Note: the PDK is modified. The flow below ran on IHP SG13G2 with a modified .lib file, in which the cells' delays, pin capacitances and power were randomly rescaled. The results are therefore not those of the original IHP SG13G2. The other PDK files (.lef, .gds, wire RC) are unchanged.

**src/rtl/vga_pkg.sv**
```systemverilog
// Shared definitions for the VGA double-buffered framebuffer: writer states
// and the memory map agreed between the frame writer and the address decoder.
package vga_pkg;

  typedef enum logic [1:0] {
    IDLE      = 2'd0,
    WRITE     = 2'd1,
    WAIT_SWAP = 2'd2
  } vga_fw_state_t;

  localparam int          VGA_IMG_W = 256;
  localparam int          VGA_IMG_H = 256;
  localparam logic [31:0] VGA_BASE0 = 32'h0000_0000;
  localparam logic [31:0] VGA_BASE1 = 32'h0001_0000;

endpackage

```
**src/rtl/vga_xy_counter.sv**
```systemverilog
// Raster position tracker: x/y pixel coordinates plus a running linear offset
// (y*IMG_W + x) kept by increment so no multiplier is needed.
module vga_xy_counter
  import vga_pkg::*;
#(
  parameter int IMG_W = VGA_IMG_W,
  parameter int IMG_H = VGA_IMG_H
) (
  input  logic        clk,
  input  logic        reset,
  input  logic        clear,
  input  logic        inc,
  output logic        last_pixel,
  output logic [31:0] offset
);

  localparam int XW = (IMG_W > 1) ? $clog2(IMG_W) : 1;
  localparam int YW = (IMG_H > 1) ? $clog2(IMG_H) : 1;
  localparam logic [XW-1:0] X_MAX = XW'(IMG_W - 1);
  localparam logic [YW-1:0] Y_MAX = YW'(IMG_H - 1);

  logic [XW-1:0] x;
  logic [YW-1:0] y;

  assign last_pixel = (x == X_MAX) && (y == Y_MAX);

  always_ff @(posedge clk or negedge reset) begin
    if (!reset) begin
      x      <= '0;
      y      <= '0;
      offset <= '0;
    end else if (clear) begin
      x      <= '0;
      y      <= '0;
      offset <= '0;
    end else if (inc) begin
      offset <= offset + 32'd1;
      if (x == X_MAX) begin
        x <= '0;
        y <= (y == Y_MAX) ? '0 : y + YW'(1);
      end else begin
        x <= x + XW'(1);
      end
    end
  end

endmodule

```
**src/rtl/vga_frame_writer.sv**
```systemverilog
// Producer side of the VGA double buffer: streams one frame of pixels into the
// back image and swaps the displayed image at the following vertical blank.
module vga_frame_writer
  import vga_pkg::*;
#(
  parameter int          IMG_W = VGA_IMG_W,
  parameter int          IMG_H = VGA_IMG_H,
  parameter logic [31:0] BASE0 = VGA_BASE0,
  parameter logic [31:0] BASE1 = VGA_BASE1
) (
  input  logic        clk,
  input  logic        reset,
  input  logic        start,
  input  logic [7:0]  pix_data,
  input  logic        pix_valid,
  output logic        pix_ready,
  input  logic        vblank,
  output logic        mem_we,
  output logic [31:0] mem_addr,
  output logic [7:0]  mem_wdata,
  input  logic        mem_ack,
  output logic        image_select,
  output logic        busy,
  output logic        frame_done
);

  vga_fw_state_t state;
  logic          last_accepted;
  logic          accept;
  logic          clear;
  logic          last_pixel;
  logic [31:0]   offset;

  // A new pixel may only be taken when the write slot is free or being freed
  // this cycle, which gives back-to-back writes under continuous ack.
  assign pix_ready = (state == WRITE) && !last_accepted && (!mem_we || mem_ack);
  assign accept    = pix_valid && pix_ready;
  assign clear     = (state == IDLE) && start;
  assign busy      = (state == WRITE) || (state == WAIT_SWAP);

  vga_xy_counter #(
    .IMG_W (IMG_W),
    .IMG_H (IMG_H)
  ) u_xy (
    .clk        (clk),
    .reset      (reset),
    .clear      (clear),
    .inc        (accept),
    .last_pixel (last_pixel),
    .offset     (offset)
  );

  always_ff @(posedge clk or negedge reset) begin
    if (!reset) begin
      state         <= IDLE;
      last_accepted <= 1'b0;
      mem_we        <= 1'b0;
      mem_addr      <= '0;
      mem_wdata     <= '0;
      image_select  <= 1'b0;
      frame_done    <= 1'b0;
    end else begin
      frame_done <= 1'b0;
      case (state)
        IDLE: begin
          if (start) begin
            state         <= WRITE;
            last_accepted <= 1'b0;
          end
        end
        WRITE: begin
          // The writer always fills the image that is not on screen.
          if (accept) begin
            mem_we    <= 1'b1;
            mem_addr  <= (image_select ? BASE0 : BASE1) + offset;
            mem_wdata <= pix_data;
            if (last_pixel) last_accepted <= 1'b1;
          end else if (mem_ack) begin
            mem_we <= 1'b0;
          end
          if (last_accepted && mem_we && mem_ack) state <= WAIT_SWAP;
        end
        WAIT_SWAP: begin
          if (vblank) begin
            state        <= IDLE;
            image_select <= ~image_select;
            frame_done   <= 1'b1;
          end
        end
        default: state <= IDLE;
      endcase
    end
  end

endmodule
```
**config.mk**
```make
export PLATFORM = ihp-sg13g2
export DESIGN_NAME = vga_frame_writer
export DESIGN_NICKNAME = d
export VERILOG_FILES = /design/src/rtl/vga_pkg.sv /design/src/rtl/vga_xy_counter.sv /design/src/rtl/vga_frame_writer.sv
export SDC_FILE = /design/constraint.sdc
export NUM_CORES = 1
export LEC_CHECK = 0
export ABC_AREA = 1
export BUFFER_PORTS_ARGS = -buffer_cell sg13g2_buf_2
export CORE_ASPECT_RATIO = 2
export CORE_UTILIZATION = 45
export CTS_BUF_LIST = sg13g2_buf_16
export DETAILED_ROUTE_END_ITERATION = 7
export GPL_TIMING_DRIVEN = 0
export LIB_FILES = /design/modified/sg13g2_stdcell_typ_1p20V_25C.lib
export MAX_ROUTING_LAYER = Metal4
export PLACE_DENSITY_LB_ADDON = 0.1
export SYNTH_ARGS = -nofsm -noshare
export SYNTH_HDL_FRONTEND = slang
export SYNTH_SLANG_ARGS = --single-unit
```
**constraint.sdc**
```tcl
create_clock -name clk -period 1.65 [get_ports clk]
set_input_delay 0.0825 -clock clk [delete_from_list [all_inputs] [get_ports clk]]
set_output_delay 0.0825 -clock clk [all_outputs]
set_load 0.05 [all_outputs]
```
**ihp-sg13g2_excerpts/config.mk**
```make
# Excerpt of ihp-sg13g2/config.mk
# A value set with ?= is a default, which the design's own settings replace.
export DONT_USE_CELLS += \
sg13g2_lgcp_1 \
sg13g2_sighold \
sg13g2_slgcp_1 \
sg13g2_dfrbp_2
export MIN_ROUTING_LAYER    ?= Metal2
export MAX_ROUTING_LAYER    ?= Metal5
```
**ihp-sg13g2_excerpts/tech.lef**
```lef
# Excerpt of ihp-sg13g2/lef/sg13g2_tech.lef
LAYER Metal2
  TYPE ROUTING ;
  DIRECTION VERTICAL ;
  PITCH 0.48 ;
  WIDTH 0.20 ;
END Metal2
LAYER Metal3
  TYPE ROUTING ;
  DIRECTION HORIZONTAL ;
  PITCH 0.42 ;
  WIDTH 0.20 ;
END Metal3
LAYER Metal4
  TYPE ROUTING ;
  DIRECTION VERTICAL ;
  PITCH 0.48 ;
  WIDTH 0.20 ;
END Metal4
LAYER Metal5
  TYPE ROUTING ;
  DIRECTION HORIZONTAL ;
  PITCH 0.42 ;
  WIDTH 0.20 ;
END Metal5
# Excerpt of ihp-sg13g2/lef/sg13g2_stdcell.lef
SITE CoreSite
  CLASS CORE ;
  SIZE 0.48 BY 3.78 ;
END CoreSite
```
**ihp-sg13g2_excerpts/setRC.tcl**
```tcl
# Excerpt of ihp-sg13g2/setRC.tcl
# Resistance in kohm and capacitance in pF, per um of wire. Final timing uses extracted values instead.
set_layer_rc -layer Metal2 -resistance 2.53519E-03 -capacitance 1.69121E-04
set_layer_rc -layer Metal3 -resistance 1.54329E-03 -capacitance 1.82832E-04
set_layer_rc -layer Metal4 -resistance 6.31424E-04 -capacitance 1.66454E-04
set_layer_rc -layer Metal5 -resistance 6.84051E-04 -capacitance 8.57431E-05
set_wire_rc -signal -resistance 2.07259E-03 -capacitance 1.73072E-04
set_wire_rc -clock -resistance 2.48603E-03 -capacitance 1.44812E-04
```
**ihp-sg13g2_excerpts/modified/cells.lib**
```liberty
/* Modified .lib (not the original IHP SG13G2 values) */
/* Excerpt of the modified library that the flow read. It holds, for a selection of cell families,
   the type with the most instances after synthesis (run 1). Some cells of the worst setup path
   after layout (run 1) are included. Delay tables are given for some arcs of that path, cut to the
   rows and columns near its slews and loads. Further tables are examples, with their first few
   index points only. Everything else is left out. */
/* /design/modified/sg13g2_stdcell_typ_1p20V_25C.lib (modified) */
library (sg13g2_stdcell_typ_1p20V_25C) {
  delay_model : table_lookup;
  capacitive_load_unit (1,pf);
  leakage_power_unit : "1pW";
  time_unit : "1ns";
  voltage_unit : "1V";
  input_threshold_pct_fall : 50;
  input_threshold_pct_rise : 50;
  nom_voltage : 1.2;
  output_threshold_pct_fall : 50;
  output_threshold_pct_rise : 50;
  slew_lower_threshold_pct_fall : 20;
  slew_lower_threshold_pct_rise : 20;
  slew_upper_threshold_pct_fall : 80;
  slew_upper_threshold_pct_rise : 80;
  power_lut_template (POWER_7x7ds1) {
    variable_1 : input_transition_time;
    variable_2 : total_output_net_capacitance;
  }
  lu_table_template (TIMING_DELAY_7x7ds1) {
    variable_1 : input_net_transition;
    variable_2 : total_output_net_capacitance;
  }
  power_lut_template (passive_POWER_7x1ds1) {
    variable_1 : input_transition_time;
  }
  cell (sg13g2_a21oi_1) {
    area : 9.072;
    cell_leakage_power : 88.1473;
    pin (Y) {
      direction : "output";
      function : "!((A1*A2)+B1)";
      max_capacitance : 0.3;
      timing () {
        related_pin : "A1";
        timing_sense : negative_unate;
        timing_type : combinational;
        cell_fall (TIMING_DELAY_7x7ds1) {
          index_1 ("0.0966, 0.174");
          index_2 ("0.001, 0.0234");
          values ( \
            "0.0624557, 0.160421", \
            "0.0790483, 0.194045" \
          );
        }
      }
    }
    pin (A1) {
      direction : "input";
      capacitance : 0.00250155;
      rise_capacitance : 0.00247831;
      fall_capacitance : 0.00252479;
    }
    pin (A2) {
      direction : "input";
      capacitance : 0.00253108;
      rise_capacitance : 0.00256953;
      fall_capacitance : 0.00249262;
    }
    pin (B1) {
      direction : "input";
      capacitance : 0.00238898;
      rise_capacitance : 0.0024475;
      fall_capacitance : 0.00233047;
    }
  }
  cell (sg13g2_and2_1) {
    area : 9.072;
    cell_leakage_power : 77.0616;
    pin (X) {
      direction : "output";
      function : "(A*B)";
      max_capacitance : 0.3;
      timing () {
        related_pin : "A";
        timing_sense : positive_unate;
        timing_type : combinational;
        cell_rise (TIMING_DELAY_7x7ds1) {
          index_1 ("0.0186, 0.0966");
          index_2 ("0.001, 0.0234");
          values ( \
            "0.0676235, 0.137784", \
            "0.100457, 0.17161" \
          );
        }
      }
    }
    pin (A) {
      direction : "input";
      capacitance : 0.00188149;
      rise_capacitance : 0.00188283;
      fall_capacitance : 0.00188015;
    }
    pin (B) {
      direction : "input";
      capacitance : 0.00187673;
      rise_capacitance : 0.00191623;
      fall_capacitance : 0.00183723;
    }
  }
  cell (sg13g2_buf_1) {
    area : 7.2576;
    cell_leakage_power : 100.388;
    pin (X) {
      direction : "output";
      function : "A";
      max_capacitance : 0.3;
    }
    pin (A) {
      direction : "input";
      capacitance : 0.00226339;
      rise_capacitance : 0.00229273;
      fall_capacitance : 0.00223405;
    }
  }
  cell (sg13g2_buf_2) {
    area : 9.072;
    pin (X) {
      direction : "output";
      function : "A";
      max_capacitance : 0.6;
      timing () {
        related_pin : "A";
        timing_sense : positive_unate;
        timing_type : combinational;
        cell_fall (TIMING_DELAY_7x7ds1) {
          index_1 ("0.0186, 0.0966, 0.174");
          index_2 ("0.001, 0.0468");
          values ( \
            "0.0518905, 0.104183", \
            "0.0827294, 0.136127", \
            "0.103005, 0.158021" \
          );
        }
      }
    }
    pin (A) {
      direction : "input";
      capacitance : 0.00261926;
      rise_capacitance : 0.002663;
      fall_capacitance : 0.00257552;
    }
  }
  cell (sg13g2_dfrbpq_1) {
    area : 48.9888;
    cell_leakage_power : 342.046;
    pin (Q) {
      direction : "output";
      function : "IQ";
      max_capacitance : 0.3;
    }
    pin (CLK) {
      direction : "input";
      capacitance : 0.00243732;
      rise_capacitance : 0.00261303;
      fall_capacitance : 0.00223232;
      internal_power () {
        rise_power (passive_POWER_7x1ds1) {
          index_1 ("0.0186, 0.0966, 0.174");
          values ( \
            "0.0115991, 0.0111935, 0.0112212" \
          );
        }
      }
    }
    pin (D) {
      direction : "input";
      capacitance : 0.00124927;
      rise_capacitance : 0.00124039;
      fall_capacitance : 0.00125815;
    }
    pin (RESET_B) {
      direction : "input";
      capacitance : 0.00447626;
      rise_capacitance : 0.004485;
      fall_capacitance : 0.00446897;
    }
    ff (IQ,IQN) {
      clear : "RESET_B'";
      clocked_on : "CLK";
      next_state : "D";
    }
  }
  cell (sg13g2_dfrbpq_2) {
    area : 50.8032;
    pin (Q) {
      direction : "output";
      function : "IQ";
      max_capacitance : 0.6;
      timing () {
        related_pin : "CLK";
        timing_sense : non_unate;
        timing_type : rising_edge;
        cell_fall (TIMING_DELAY_7x7ds1) {
          index_1 ("0.0186, 0.0966, 0.174");
          index_2 ("0.001, 0.0468");
          values ( \
            "0.263538, 0.362087", \
            "0.322909, 0.421345", \
            "0.362907, 0.461335" \
          );
        }
      }
    }
    pin (CLK) {
      direction : "input";
      capacitance : 0.00244557;
      rise_capacitance : 0.00262158;
      fall_capacitance : 0.00224022;
    }
    pin (D) {
      direction : "input";
      capacitance : 0.00125249;
      rise_capacitance : 0.00124373;
      fall_capacitance : 0.00126125;
    }
    pin (RESET_B) {
      direction : "input";
      capacitance : 0.00451503;
      rise_capacitance : 0.00452415;
      fall_capacitance : 0.00450744;
    }
    ff (IQ,IQN) {
      clear : "RESET_B'";
      clocked_on : "CLK";
      next_state : "D";
    }
  }
  cell (sg13g2_inv_1) {
    area : 5.4432;
    cell_leakage_power : 51.6626;
    pin (Y) {
      direction : "output";
      function : "!(A)";
      max_capacitance : 0.3;
      internal_power () {
        related_pin : "A";
        rise_power (POWER_7x7ds1) {
          index_1 ("0.0186, 0.0966");
          index_2 ("0.001, 0.0234, 0.039");
          values ( \
            "0.0020498, 0.00263592, 0.00262786", \
            "0.00204919, 0.00230965, 0.00241314" \
          );
        }
      }
    }
    pin (A) {
      direction : "input";
      capacitance : 0.00249468;
      rise_capacitance : 0.0025397;
      fall_capacitance : 0.00244967;
    }
  }
  cell (sg13g2_inv_2) {
    area : 7.2576;
    pin (Y) {
      direction : "output";
      function : "!(A)";
      max_capacitance : 0.6;
      timing () {
        related_pin : "A";
        timing_sense : negative_unate;
        timing_type : combinational;
        cell_rise (TIMING_DELAY_7x7ds1) {
          index_1 ("0.0186, 0.0966, 0.174");
          index_2 ("0.001, 0.0468, 0.078");
          values ( \
            "0.0203853, 0.0961044, 0.145406", \
            "0.0383764, 0.144456, 0.195735", \
            "0.0471122, 0.18252, 0.239952" \
          );
        }
      }
    }
    pin (A) {
      direction : "input";
      capacitance : 0.00493715;
      rise_capacitance : 0.00502547;
      fall_capacitance : 0.00484881;
    }
  }
  cell (sg13g2_mux2_1) {
    area : 18.144;
    cell_leakage_power : 125.633;
    pin (X) {
      direction : "output";
      function : "(!S*A0)+(S*A1)";
      max_capacitance : 0.3;
      timing () {
        related_pin : "A0";
        timing_sense : positive_unate;
        timing_type : combinational;
        cell_rise (TIMING_DELAY_7x7ds1) {
          index_1 ("0.0186, 0.0966, 0.174");
          index_2 ("0.001, 0.0234, 0.039");
          values ( \
            "0.0964255, 0.182619, 0.236797", \
            "0.13977, 0.226369, 0.280665", \
            "0.169266, 0.256955, 0.311426" \
          );
        }
      }
    }
    pin (A0) {
      direction : "input";
      capacitance : 0.00194638;
      rise_capacitance : 0.00197611;
      fall_capacitance : 0.00191666;
    }
    pin (A1) {
      direction : "input";
      capacitance : 0.00201923;
      rise_capacitance : 0.00204883;
      fall_capacitance : 0.00198962;
    }
    pin (S) {
      direction : "input";
      capacitance : 0.00353522;
      rise_capacitance : 0.00356761;
      fall_capacitance : 0.00350282;
    }
  }
  cell (sg13g2_nand2_1) {
    area : 7.2576;
    cell_leakage_power : 42.2477;
    pin (Y) {
      direction : "output";
      function : "!(A*B)";
      max_capacitance : 0.3;
    }
    pin (A) {
      direction : "input";
      capacitance : 0.00305909;
      rise_capacitance : 0.0031033;
      fall_capacitance : 0.00301487;
    }
    pin (B) {
      direction : "input";
      capacitance : 0.00315681;
      rise_capacitance : 0.00328179;
      fall_capacitance : 0.00303181;
    }
  }
  cell (sg13g2_nand2_2) {
    area : 10.8864;
    pin (Y) {
      direction : "output";
      function : "!(A*B)";
      max_capacitance : 0.6;
      timing () {
        related_pin : "A";
        timing_sense : negative_unate;
        timing_type : combinational;
        cell_fall (TIMING_DELAY_7x7ds1) {
          index_1 ("0.0186, 0.0966, 0.174");
          index_2 ("0.001, 0.0468");
          values ( \
            "0.0330332, 0.1529", \
            "0.0579104, 0.202163", \
            "0.0719467, 0.244953" \
          );
        }
      }
    }
    pin (A) {
      direction : "input";
      capacitance : 0.00592712;
      rise_capacitance : 0.00602527;
      fall_capacitance : 0.00582897;
    }
    pin (B) {
      direction : "input";
      capacitance : 0.00605592;
      rise_capacitance : 0.00630945;
      fall_capacitance : 0.00580239;
    }
  }
  cell (sg13g2_nand3_1) {
    area : 9.072;
    pin (Y) {
      direction : "output";
      function : "!(A*B*C)";
      max_capacitance : 0.3;
      timing () {
        related_pin : "A";
        timing_sense : negative_unate;
        timing_type : combinational;
        cell_fall (TIMING_DELAY_7x7ds1) {
          index_1 ("0.0186, 0.0966");
          index_2 ("0.001, 0.0234");
          values ( \
            "0.0522762, 0.214489", \
            "0.0826105, 0.258326" \
          );
        }
      }
    }
    pin (A) {
      direction : "input";
      capacitance : 0.00305256;
      rise_capacitance : 0.00309068;
      fall_capacitance : 0.00301443;
    }
    pin (B) {
      direction : "input";
      capacitance : 0.00319006;
      rise_capacitance : 0.0033018;
      fall_capacitance : 0.00307831;
    }
    pin (C) {
      direction : "input";
      capacitance : 0.00315792;
      rise_capacitance : 0.00328627;
      fall_capacitance : 0.00302958;
    }
  }
  cell (sg13g2_nor2_1) {
    area : 7.2576;
    cell_leakage_power : 53.071;
    pin (Y) {
      direction : "output";
      function : "!(A+B)";
      max_capacitance : 0.3;
      internal_power () {
        related_pin : "B";
        rise_power (POWER_7x7ds1) {
          index_1 ("0.0186, 0.0966, 0.174");
          index_2 ("0.001, 0.0234, 0.039");
          values ( \
            "0.00328496, 0.00389937, 0.00390306", \
            "0.00316228, 0.00352688, 0.00357911", \
            "0.00338889, 0.00349435, 0.00352235" \
          );
        }
      }
    }
    pin (A) {
      direction : "input";
      capacitance : 0.00258458;
      rise_capacitance : 0.00256035;
      fall_capacitance : 0.0026088;
    }
    pin (B) {
      direction : "input";
      capacitance : 0.0024812;
      rise_capacitance : 0.00254385;
      fall_capacitance : 0.00241854;
    }
  }
  cell (sg13g2_nor2b_2) {
    area : 12.7008;
    pin (Y) {
      direction : "output";
      function : "!(A+!B_N)";
      max_capacitance : 0.6;
      timing () {
        related_pin : "A";
        timing_sense : negative_unate;
        timing_type : combinational;
        cell_rise (TIMING_DELAY_7x7ds1) {
          index_1 ("0.0186, 0.0966");
          index_2 ("0.001, 0.0468");
          values ( \
            "0.0331797, 0.180271", \
            "0.0554097, 0.218422" \
          );
        }
      }
    }
    pin (A) {
      direction : "input";
      capacitance : 0.0048209;
      rise_capacitance : 0.00495378;
      fall_capacitance : 0.00468803;
    }
    pin (B_N) {
      direction : "input";
      capacitance : 0.0022784;
      rise_capacitance : 0.00231627;
      fall_capacitance : 0.00224053;
    }
  }
  cell (sg13g2_o21ai_1) {
    area : 9.072;
    cell_leakage_power : 103.845;
    pin (Y) {
      direction : "output";
      function : "!((A1+A2)*B1)";
      max_capacitance : 0.3;
      timing () {
        related_pin : "A1";
        timing_sense : negative_unate;
        timing_type : combinational;
        cell_rise (TIMING_DELAY_7x7ds1) {
          index_1 ("0.0186, 0.0966");
          index_2 ("0.001, 0.0234");
          values ( \
            "0.0655047, 0.219154", \
            "0.0934413, 0.250911" \
          );
        }
      }
    }
    pin (A1) {
      direction : "input";
      capacitance : 0.00256238;
      rise_capacitance : 0.00263278;
      fall_capacitance : 0.00249198;
    }
    pin (A2) {
      direction : "input";
      capacitance : 0.00253886;
      rise_capacitance : 0.00268093;
      fall_capacitance : 0.00239678;
    }
    pin (B1) {
      direction : "input";
      capacitance : 0.00243932;
      rise_capacitance : 0.00250771;
      fall_capacitance : 0.00237093;
    }
  }
  cell (sg13g2_xnor2_1) {
    area : 14.5152;
    cell_leakage_power : 83.7498;
    pin (Y) {
      direction : "output";
      function : "!(A^B)";
      max_capacitance : 0.3;
      timing () {
        related_pin : "A";
        timing_sense : non_unate;
        timing_type : combinational;
        cell_rise (TIMING_DELAY_7x7ds1) {
          index_1 ("0.0186, 0.0966");
          index_2 ("0.001, 0.0234");
          values ( \
            "0.0614676, 0.210649", \
            "0.0925897, 0.246999" \
          );
        }
      }
    }
    pin (A) {
      direction : "input";
      capacitance : 0.00505961;
      rise_capacitance : 0.00508948;
      fall_capacitance : 0.00502974;
    }
    pin (B) {
      direction : "input";
      capacitance : 0.00457948;
      rise_capacitance : 0.00459865;
      fall_capacitance : 0.00456031;
    }
  }
}
```
Results with the modified .lib:
The excerpt's cells in the synthesized netlist (run 1)
- cells by type (cell type ; count ; total area (um2)):
    dfrbpq_1 ; 94 ; 4604.9
    nor2_1 ; 86 ; 624.2
    inv_1 ; 70 ; 381.0
    a21oi_1 ; 37 ; 335.7
    nand2_1 ; 28 ; 203.2
    mux2_1 ; 14 ; 254.0
    nand3_1 ; 13 ; 117.9
    buf_1 ; 13 ; 94.3
    o21ai_1 ; 12 ; 108.9
    xnor2_1 ; 11 ; 159.7
    nand2_2 ; 5 ; 54.4
    and2_1 ; 5 ; 45.4
    nor2b_2 ; 3 ; 38.1
    inv_2 ; 3 ; 21.8
    types not in the excerpt (13) ; 83 ; 850.8
    all cells ; 477 ; 7894.3

Worst setup path after layout (run 1), arc by arc
With extracted wires. A load is pins plus wire; the timer also models wire resistance, so a delay can differ from the table's value at that load.
- path type: flip-flop to flip-flop
- launch clock arrival: 0.1766 ns
- arcs (cell type ; pins ; edge in and out ; input wire delay (ns) ; slew at the input (ns) ; fanout ; output load (pF) ; arc delay (ns)):
    dfrbpq_2 ; CLK -> Q ; rise -> fall ; 0.0000 ; 0.0197 ; 2 ; 0.0094 ; 0.2823
    inv_2 ; A -> Y ; fall -> rise ; 0.0001 ; 0.0446 ; 2 ; 0.0138 ; 0.0504
    nand2_2 ; A -> Y ; rise -> fall ; 0.0002 ; 0.0439 ; 2 ; 0.0111 ; 0.0691
    a21oi_2 ; B1 -> Y ; fall -> rise ; 0.0001 ; 0.0577 ; 2 ; 0.0073 ; 0.0660
    buf_1 ; A -> X ; rise -> rise ; 0.0001 ; 0.0552 ; 1 ; 0.0083 ; 0.0736
    nand2_2 ; A -> Y ; rise -> fall ; 0.0001 ; 0.0368 ; 2 ; 0.0094 ; 0.0619
    nor2b_2 ; A -> Y ; fall -> rise ; 0.0001 ; 0.0513 ; 1 ; 0.0101 ; 0.0730
    buf_8 ; A -> X ; rise -> rise ; 0.0001 ; 0.0673 ; 3 ; 0.0236 ; 0.0750
    nand2_2 ; B -> Y ; rise -> fall ; 0.0005 ; 0.0229 ; 2 ; 0.0094 ; 0.0633
    nor2_2 ; B -> Y ; fall -> rise ; 0.0001 ; 0.0501 ; 2 ; 0.0100 ; 0.0744
    inv_2 ; A -> Y ; rise -> fall ; 0.0001 ; 0.0671 ; 2 ; 0.0090 ; 0.0461
    nor2_2 ; B -> Y ; fall -> rise ; 0.0000 ; 0.0310 ; 2 ; 0.0125 ; 0.0761
    nand2_2 ; A -> Y ; rise -> fall ; 0.0001 ; 0.0807 ; 2 ; 0.0094 ; 0.0782
    nor2_2 ; B -> Y ; fall -> rise ; 0.0001 ; 0.0581 ; 2 ; 0.0141 ; 0.0920
    nand2_2 ; A -> Y ; rise -> fall ; 0.0002 ; 0.0848 ; 2 ; 0.0123 ; 0.0888
    nor2b_2 ; A -> Y ; fall -> rise ; 0.0001 ; 0.0813 ; 2 ; 0.0122 ; 0.0900
    nand3_1 ; A -> Y ; rise -> fall ; 0.0002 ; 0.0808 ; 1 ; 0.0036 ; 0.0964
    buf_2 ; A -> X ; fall -> fall ; 0.0000 ; 0.0754 ; 3 ; 0.0173 ; 0.0930
    nor3_2 ; C -> Y ; fall -> rise ; 0.0002 ; 0.0337 ; 1 ; 0.0104 ; 0.1009
    a21oi_1 ; A1 -> Y ; rise -> fall ; 0.0002 ; 0.1143 ; 1 ; 0.0030 ; 0.0755
    inv_1 ; A -> Y ; fall -> rise ; 0.0000 ; 0.0495 ; 1 ; 0.0055 ; 0.0491
    nor2_2 ; B -> Y ; rise -> fall ; 0.0000 ; 0.0402 ; 1 ; 0.0019 ; 0.0284
- arrival: 1.9830 ns
- data required time: 1.6413 ns
- slack: -0.3417 ns

Results with the modified .lib:
==> metrics.yaml, run 1 <==
clk_latency_ns: 0.18
p_clk_share_pct: 39.0
violations: "max-fanout violations, negative setup slack"
grt-ovfl-total: 0
path_max_fanout: 3
cts_htree_levels: 4
relSlewSlack_pct: 91.19
die_h_microns: 222.3
p_sw_share_pct: 13.61
dp_hpwl_microns: 12260
rsz0062_at_grt: "true"
path_clk_slew_ns: 0.02
cts_buffers: 17
comb_power_share_pct: 1.0
io_pins: 59
drc_errors: 0
fin_setup_tns_ns: -4.260
seqPwrFrac_pct: 60.1
antenna_found_initial: 0
fmax_mhz: 502.1
cts_tree: "done"
netlist_area_sq_mm: 0.007894
die_width_microns: 128.7
rr_worst_depth: 21
synthCells: 477
gp_congestion: 0.5625
initial_core_util_pct: 45.77
p_sw_w: 0.0007266
hold_viol_final: 0
final-setup-viol-count: 25
cp-start-kind: "flop"
powerDensity_mw_per_mm2: 501.5
fillers: 919
slew_violations: 0
worstHoldPathType: "in -> reg"
drt.antenna.violating_nets: 0
wl_microns: 17400
synth_cell_types: 27
mostFrequentLayoutCell: "buf_1"
num_rows: 49
ys_warn_count: 1
cts.path.max_buffers: 2
post-route-min-period_ns: 1.992
cts_root_buffer: "buf_16"
hold_slack_ns: 0.1198
drt_iter0_markers: 231
power_leakage_nw: 316.6
viasPerCell: 5.765
syn-num-nets: 491
fin_worst_skew_ns: 0.005412
grt_pass1_vias: 4143
p_int_w: 0.004612
num_vias: 3903
synthToLayoutAreaGrowth_pct: 34.84
power_w: 0.005339
n_tap_cell: 0
cp-end-kind: "flop"
gr-usage-metal3_pct: 10.90
nNetsFinal: 678
synth_seq_area_share_pct: 58.33
layout-drive-gt1-share_pct: 32.20
metal4_usage_pct: 0.8715
finalWorstSetupSlack_ns: -0.3417
core_area_sq_mm: 0.01725
drv_fanout: 1
io_buffer_count: 58
arrival_ns: 1.98
min_path_cells: 3
grt_pass1_wl_microns: 28400
maxCapViolCount: 0
crit_type: "reg -> reg"
pre_cts_slack_ns: -0.6724
die-area_sq_mm: 0.02860
grt_usage_pct: 12.57
synth.avg_cell_area_sq_um: 16.55
wl_per_cell_microns: 25.70
use_metal2_pct: 26.39
synth_area_leaders: "dfrbpq_1 (58%), nor2_1 (7.9%), nor3_1 (5.5%), inv_1 (4.8%), a21oi_1 (4.3%)"
ys_ff_latch: 94
synth_top_area_cell: "dfrbpq_1"
first_pass_iters: 4
ir_drop_v: 0.006325
synth_top_cell_area_share_pct: 58.33
fin_crit_sh_pct: 120.7
n_antenna_cell: 0
layout_common_cells: "buf_1 (88), dfrbpq_1 (85), buf_2 (84), inv_1 (71), nor2_1 (66)"
worst_slew_pin_slew_ns: 0.2209
outcome: "finished, violations left"
grt.busiest_layer: "Metal2"
numClockSinks: 94
postLayoutCoreUtil_pct: 61.72
grt_max_degree: 17
required_ns: 1.64
==> what timing repair did <==
action / CTS / global route
setup buffers: 125 / 23
endpoints found under the setup margin: 68 / 76
gates resized for setup: 52 / 79
hold buffers: 0 / 0
pin swaps: 18 / 20
==> kinds of logic (layout without fill, tap and decap cells) <==
family,after synthesis,after routing,synth area share (%)
buffers and inverters,86,286,6.297
multiplexers,14,14,3.218
flip-flops,94,94,58.33
AO/OA/AOI/OAI,58,58,7.100
AND/OR/NAND/NOR,212,212,22.66
XOR/XNOR,13,13,2.390
==> final cells by class <==
class,count,area [sq um],share of cell area [%]
plain buffers,13,101.6,0.9545
clock buffers,17,771.1,7.244
clock inverters,15,81.65,0.7670
inverters,73,446.3,4.193
multi-input cells,297,3139,29.49
flip-flops and latches,94,4621,43.41
repair buffers,168,1484,13.94
==> per-stage QoR <==
stage | cells | area, sq um
after CTS | 717 | 10610
after global routing | 677 | 10650
after floorplan | 477 | 7905
after detailed placement | 565 | 8649
final | 677 | 10650
after global placement | 535 | 8432
==> routing by layer <==
metal	wire length (microns)	share of wire (%)
Metal2	10460	60
Metal3	6142	35
Metal4	802	4.6
Metal5	0	0
==> path summary, 6_finish.rpt <==
| check | slack, ns | end | start |
|---|---|---|---|
| max reg2reg | -0.34 | u_xy.offset[24]$_DFFE_PN0P_ | state[1]$_DFFE_PN0P_ |
| min reg2reg | 0.41 | u_xy.y[4]$_DFFE_PN0P_ | u_xy.y[4]$_DFFE_PN0P_ |
| max | -0.34 | u_xy.offset[24]$_DFFE_PN0P_ | state[1]$_DFFE_PN0P_ |
| max in group asynchronous | 0.72 | mem_addr[27]$_DFFE_PN0P_ | reset |
| min | 0.12 | frame_done$_DFF_PN0_ | vblank |
| min in group asynchronous | 0.28 | u_xy.offset[0]$_DFFE_PN0P_ | reset |
==> sequential cells by signal, indices dropped and copies added, names as in the netlist <==
register and flops:
u_xy.y 8, image_select 1, mem_addr 32, mem_wdata 8
u_xy.x 8, mem_we 1, state 2, frame_done 1
u_xy.offset 32, last_accepted 1
==> power groups by stage <==
| stage | Combinational (W) | Sequential (W) | Clock [W] |
|---|---|---|---|
| after detailed placement | 0.0000524 | 0.00323 | 0 |
| final | 0.0000510 | 0.00321 | 0.00208 |
| after global placement | 0.0000413 | 0.00323 | 0 |
| after floorplan | 0.00000283 | 0.00323 | 0 |
| after global routing | 0.0000569 | 0.00320 | 0.00219 |
| after CTS | 0.0000525 | 0.00321 | 0.00211 |
==> critical path, cell delays in order, from the launching register on <==
cell      delay, ns
dfrbpq_2       0.28
inv_2          0.05
nand2_2        0.07
a21oi_2        0.07
buf_1          0.07
nand2_2        0.06
nor2b_2        0.07
buf_8          0.08
nand2_2        0.06
nor2_2         0.07
inv_2          0.05
nor2_2         0.08
nand2_2        0.08
nor2_2         0.09
nand2_2        0.09
nor2b_2        0.09
nand3_1        0.10
buf_2          0.09
nor3_2         0.10
a21oi_1        0.08
inv_1          0.05
nor2_2         0.03
==> cells in the mapped netlist <==
master	n
mux2_1	14
and3_1	4
xnor2_1	11
nor2b_1	7
nand2_2	5
nor2_1	86
nand2b_1	1
nand3_1	13
nand4_1	3
a22oi_1	3
nor2_2	3
a21oi_1	37
o21ai_1	12
a221oi_1	3
inv_2	3
dfrbpq_1	94
nor3_1	48
a21oi_2	1
xor2_1	2
nor4_1	3
a21o_1	2
nor2b_2	3
nand2_1	28
and2_1	5
nor3_2	3
inv_1	70
buf_1	13
Note: power is estimated with default switching activity, not from simulation.
==> run 2: changes to the inputs <==
- ABC_AREA: 1 -> 0
- GPL_ROUTABILITY_DRIVEN: default -> 0
Results with the modified .lib:
==> run 2 against run 1 <==
Compared with the run above: the flow finishes with violations (max-fanout violations); non-clock buffer count shrank 32; clock power fell by 3%; final cell count fell by 16%; global-route usage is 1.9 points lower; via count fell by 10%; clock skew hardly changed; die area grew 2.3%; hold slack got worse by 0.044 ns; synthesized cell count down 9.4%; worst setup slack gained 0.43 ns; critical path depth decreased by 15; critical path type unchanged; largest power group unchanged; highest routed layer unchanged.
==> metrics.yaml, run 2 <==
rsz0062_at_grt: "true"
synthSimpleGateAreaFrac_pct: 20.16
fin_setup_tns_ns: 0
power_w: 0.006736
synth_area_leaders: "dfrbpq_1 (57%), xor2_1 (6.6%), mux2_1 (5.1%), nor2_1 (3.8%), nand2_1 (3.3%)"
required_ns: 1.63
clk_latency_ns: 0.18
arrival_ns: 1.55
power_leakage_nw: 339.6
violations: "max-fanout violations"
slew_violations: 0
synth_top_area_cell: "dfrbpq_1"
synthFlopType: "dfrbpq_1"
netlist_area_sq_mm: 0.008127
use_metal2_pct: 22.49
worst_slew_pin_slew_ns: 0.2169
holdBufCountCts: 0
hold_path.startpoint: "vblank"
die-area_sq_mm: 0.02926
cts_buffers: 17
ys_ff_latch: 94
fin_crit_sh_pct: 94.64
mostFrequentLayoutCell: "buf_2"
numClockSinks: 94
num_rows: 49
n_antenna_cell: 0
worstHoldPathType: "in -> reg"
grt_usage_pct: 10.71
dp_hpwl_microns: 12020
path_max_fanout: 6
cts_htree_levels: 4
num_vias: 3508
drt_iter0_markers: 206
synthCells: 432
fin_worst_skew_ns: 0.005184
grt_pass1_wl_microns: 24800
drc_errors: 0
antenna_found_initial: 0
cts.path.max_buffers: 2
r2r-start: "u_xy.offset[24]$_DFFE_PN0P_"
grt_pass1_vias: 3632
crit_type: "reg -> reg"
layout_common_cells: "buf_2 (81), dfrbpq_1 (80), buf_1 (60), nor2_1 (41), xor2_1 (37)"
cts_tree: "done"
pre_cts_slack_ns: -0.3905
synthMuxAreaShare_pct: 5.381
layout-drive-gt1-share_pct: 24.52
synth_commonest_cells: "dfrbpq_1 (94), nor2_1 (43), nand2_1 (37), xor2_1 (37), o21ai_1 (29)"
n_tap_cell: 0
io_buffer_count: 58
drt.antenna.violating_nets: 0
ir_drop_v: 0.007279
die_h_microns: 225.1
path_clk_slew_ns: 0.02
core_area_sq_mm: 0.01751
synth.avg_cell_area_sq_um: 18.81
synthToLayoutAreaGrowth_pct: 24.14
final-setup-viol-count: 0
gr-usage-metal3_pct: 9.346
synth_cell_types: 28
wl_microns: 15770
synth_seq_area_share_pct: 56.66
crit_start: "u_xy.offset[24]$_DFFE_PN0P_"
grt-ovfl-total: 0
syn-num-nets: 446
synth_comb_area_leader: "simple AND/OR/NAND/NOR gates"
grt_max_degree: 17
maxCapViolCount: 0
relSlewSlack_pct: 91.35
first_pass_iters: 4
viasPerCell: 6.144
initial_core_util_pct: 46.40
synth_top_cell_area_share_pct: 56.66
synth_compound_area_share_pct: 5.492
finalWorstSetupSlack_ns: 0.08840
drv_fanout: 1
powerDensity_mw_per_mm2: 667.7
biggestRegsByFlops: "mem_addr (32), u_xy.offset (32)"
cp-end-kind: "flop"
yosysMostFrequentCell: "dfrbpq_1"
wl_per_cell_microns: 27.63
cts_root_buffer: "buf_16"
cp-start-kind: "flop"
post-route-min-period_ns: 1.562
grt.busiest_layer: "Metal2"
hold_viol_final: 0
nNetsFinal: 585
io_pins: 59
yosys.area_share.xor_xnor_pct: 8.931
ys_warn_count: 1
die_width_microns: 130.0
outcome: "finished, violations left"
fmax_mhz: 640.4
metal4_usage_pct: 0.7508
-- run 2: layout make-up --
type                            instances  area (sq um)
Clock inverter                          2         10.89
Inverter                               10         54.43
Sequential cell                        94          4630
Buffer                                 29         237.7
Clock buffer                           17         771.1
Multi-Input combinational cell        299          3326
Fill cell                             938          7426
Timing Repair Buffer                  120          1058
-- run 2: path summary, 6_finish.rpt --
| kind | endpoint | slack, ns | depth (start not counted) |
|---|---|---|---|
| setup / recovery | u_xy.offset[31]$_DFFE_PN0P_ | 0.09 | 6 |
| hold / removal | state[1]$_DFFE_PN0P_ | 0.08 | 2 |
| setup reg to reg | u_xy.offset[31]$_DFFE_PN0P_ | 0.09 | 6 |
| hold reg to reg | mem_addr[22]$_DFFE_PN0P_ | 0.41 | 2 |
| max in group asynchronous | mem_addr[25]$_DFFE_PN0P_ | 0.98 | 4 |
| min in group asynchronous | u_xy.y[0]$_DFFE_PN0P_ | 0.39 | 3 |
-- run 2: where the power goes --
part / internal, W / switching, W / total [W]
Clock: 0.00136 / 0.000649 / 0.00201
Combinational: 0.000392 / 0.000584 / 0.000976
Sequential: 0.00363 / 0.000122 / 0.00375
-- run 2: layer usage --
| metal | share of wire (%) | vias to the layer above | wire, microns |
|---|---|---|---|
| Metal4 | 3.8 | 0 | 603 |
| Metal3 | 34 | 76 | 5428 |
| Metal5 | 0 | - | 0 |
| Metal2 | 62 | 1611 | 9742 |
| Metal1 | - | 1821 | - |
-- run 2: worst max-delay path: stages, from the launching register on --
cell and delay (ns):
dfrbpq_1 0.39, and4_1 0.22, and2_1 0.10, buf_1 0.11, nand3_1 0.16, nor4_2 0.16, mux2_1 0.23
-- run 2: logic make-up after synthesis --
| family | count (synthesis) |
|---|---|
| buffers and inverters | 39 |
| flip-flops | 94 |
| AO/OA/AOI/OAI | 48 |
| AND/OR/NAND/NOR | 177 |
| multiplexers | 24 |
| XOR/XNOR | 50 |
-- run 2: metrics by stage --
step / cell area, sq um / std cells / hold slack [ns] / utilization (%)
2_1_floorplan: 8134 / 432 / 0.1849 / -
3_3_place_gp: 8660 / 490 / 0.2451 / 49.45
3_5_place_dp: 8929 / 527 / 0.2564 / 50.98
4_1_cts: 9888 / 559 / 0.05051 / 56.46
5_1_grt: 10090 / 571 / 0.05610 / 57.60
6_report: 10090 / 571 / 0.07541 / 57.60
-- run 2: timing repair --
action,CTS,global route
setup buffers,13,12
pin swaps,8,13
endpoints found under the setup margin,62,61
endpoints found under the hold margin,0,0
gates resized for setup,20,30
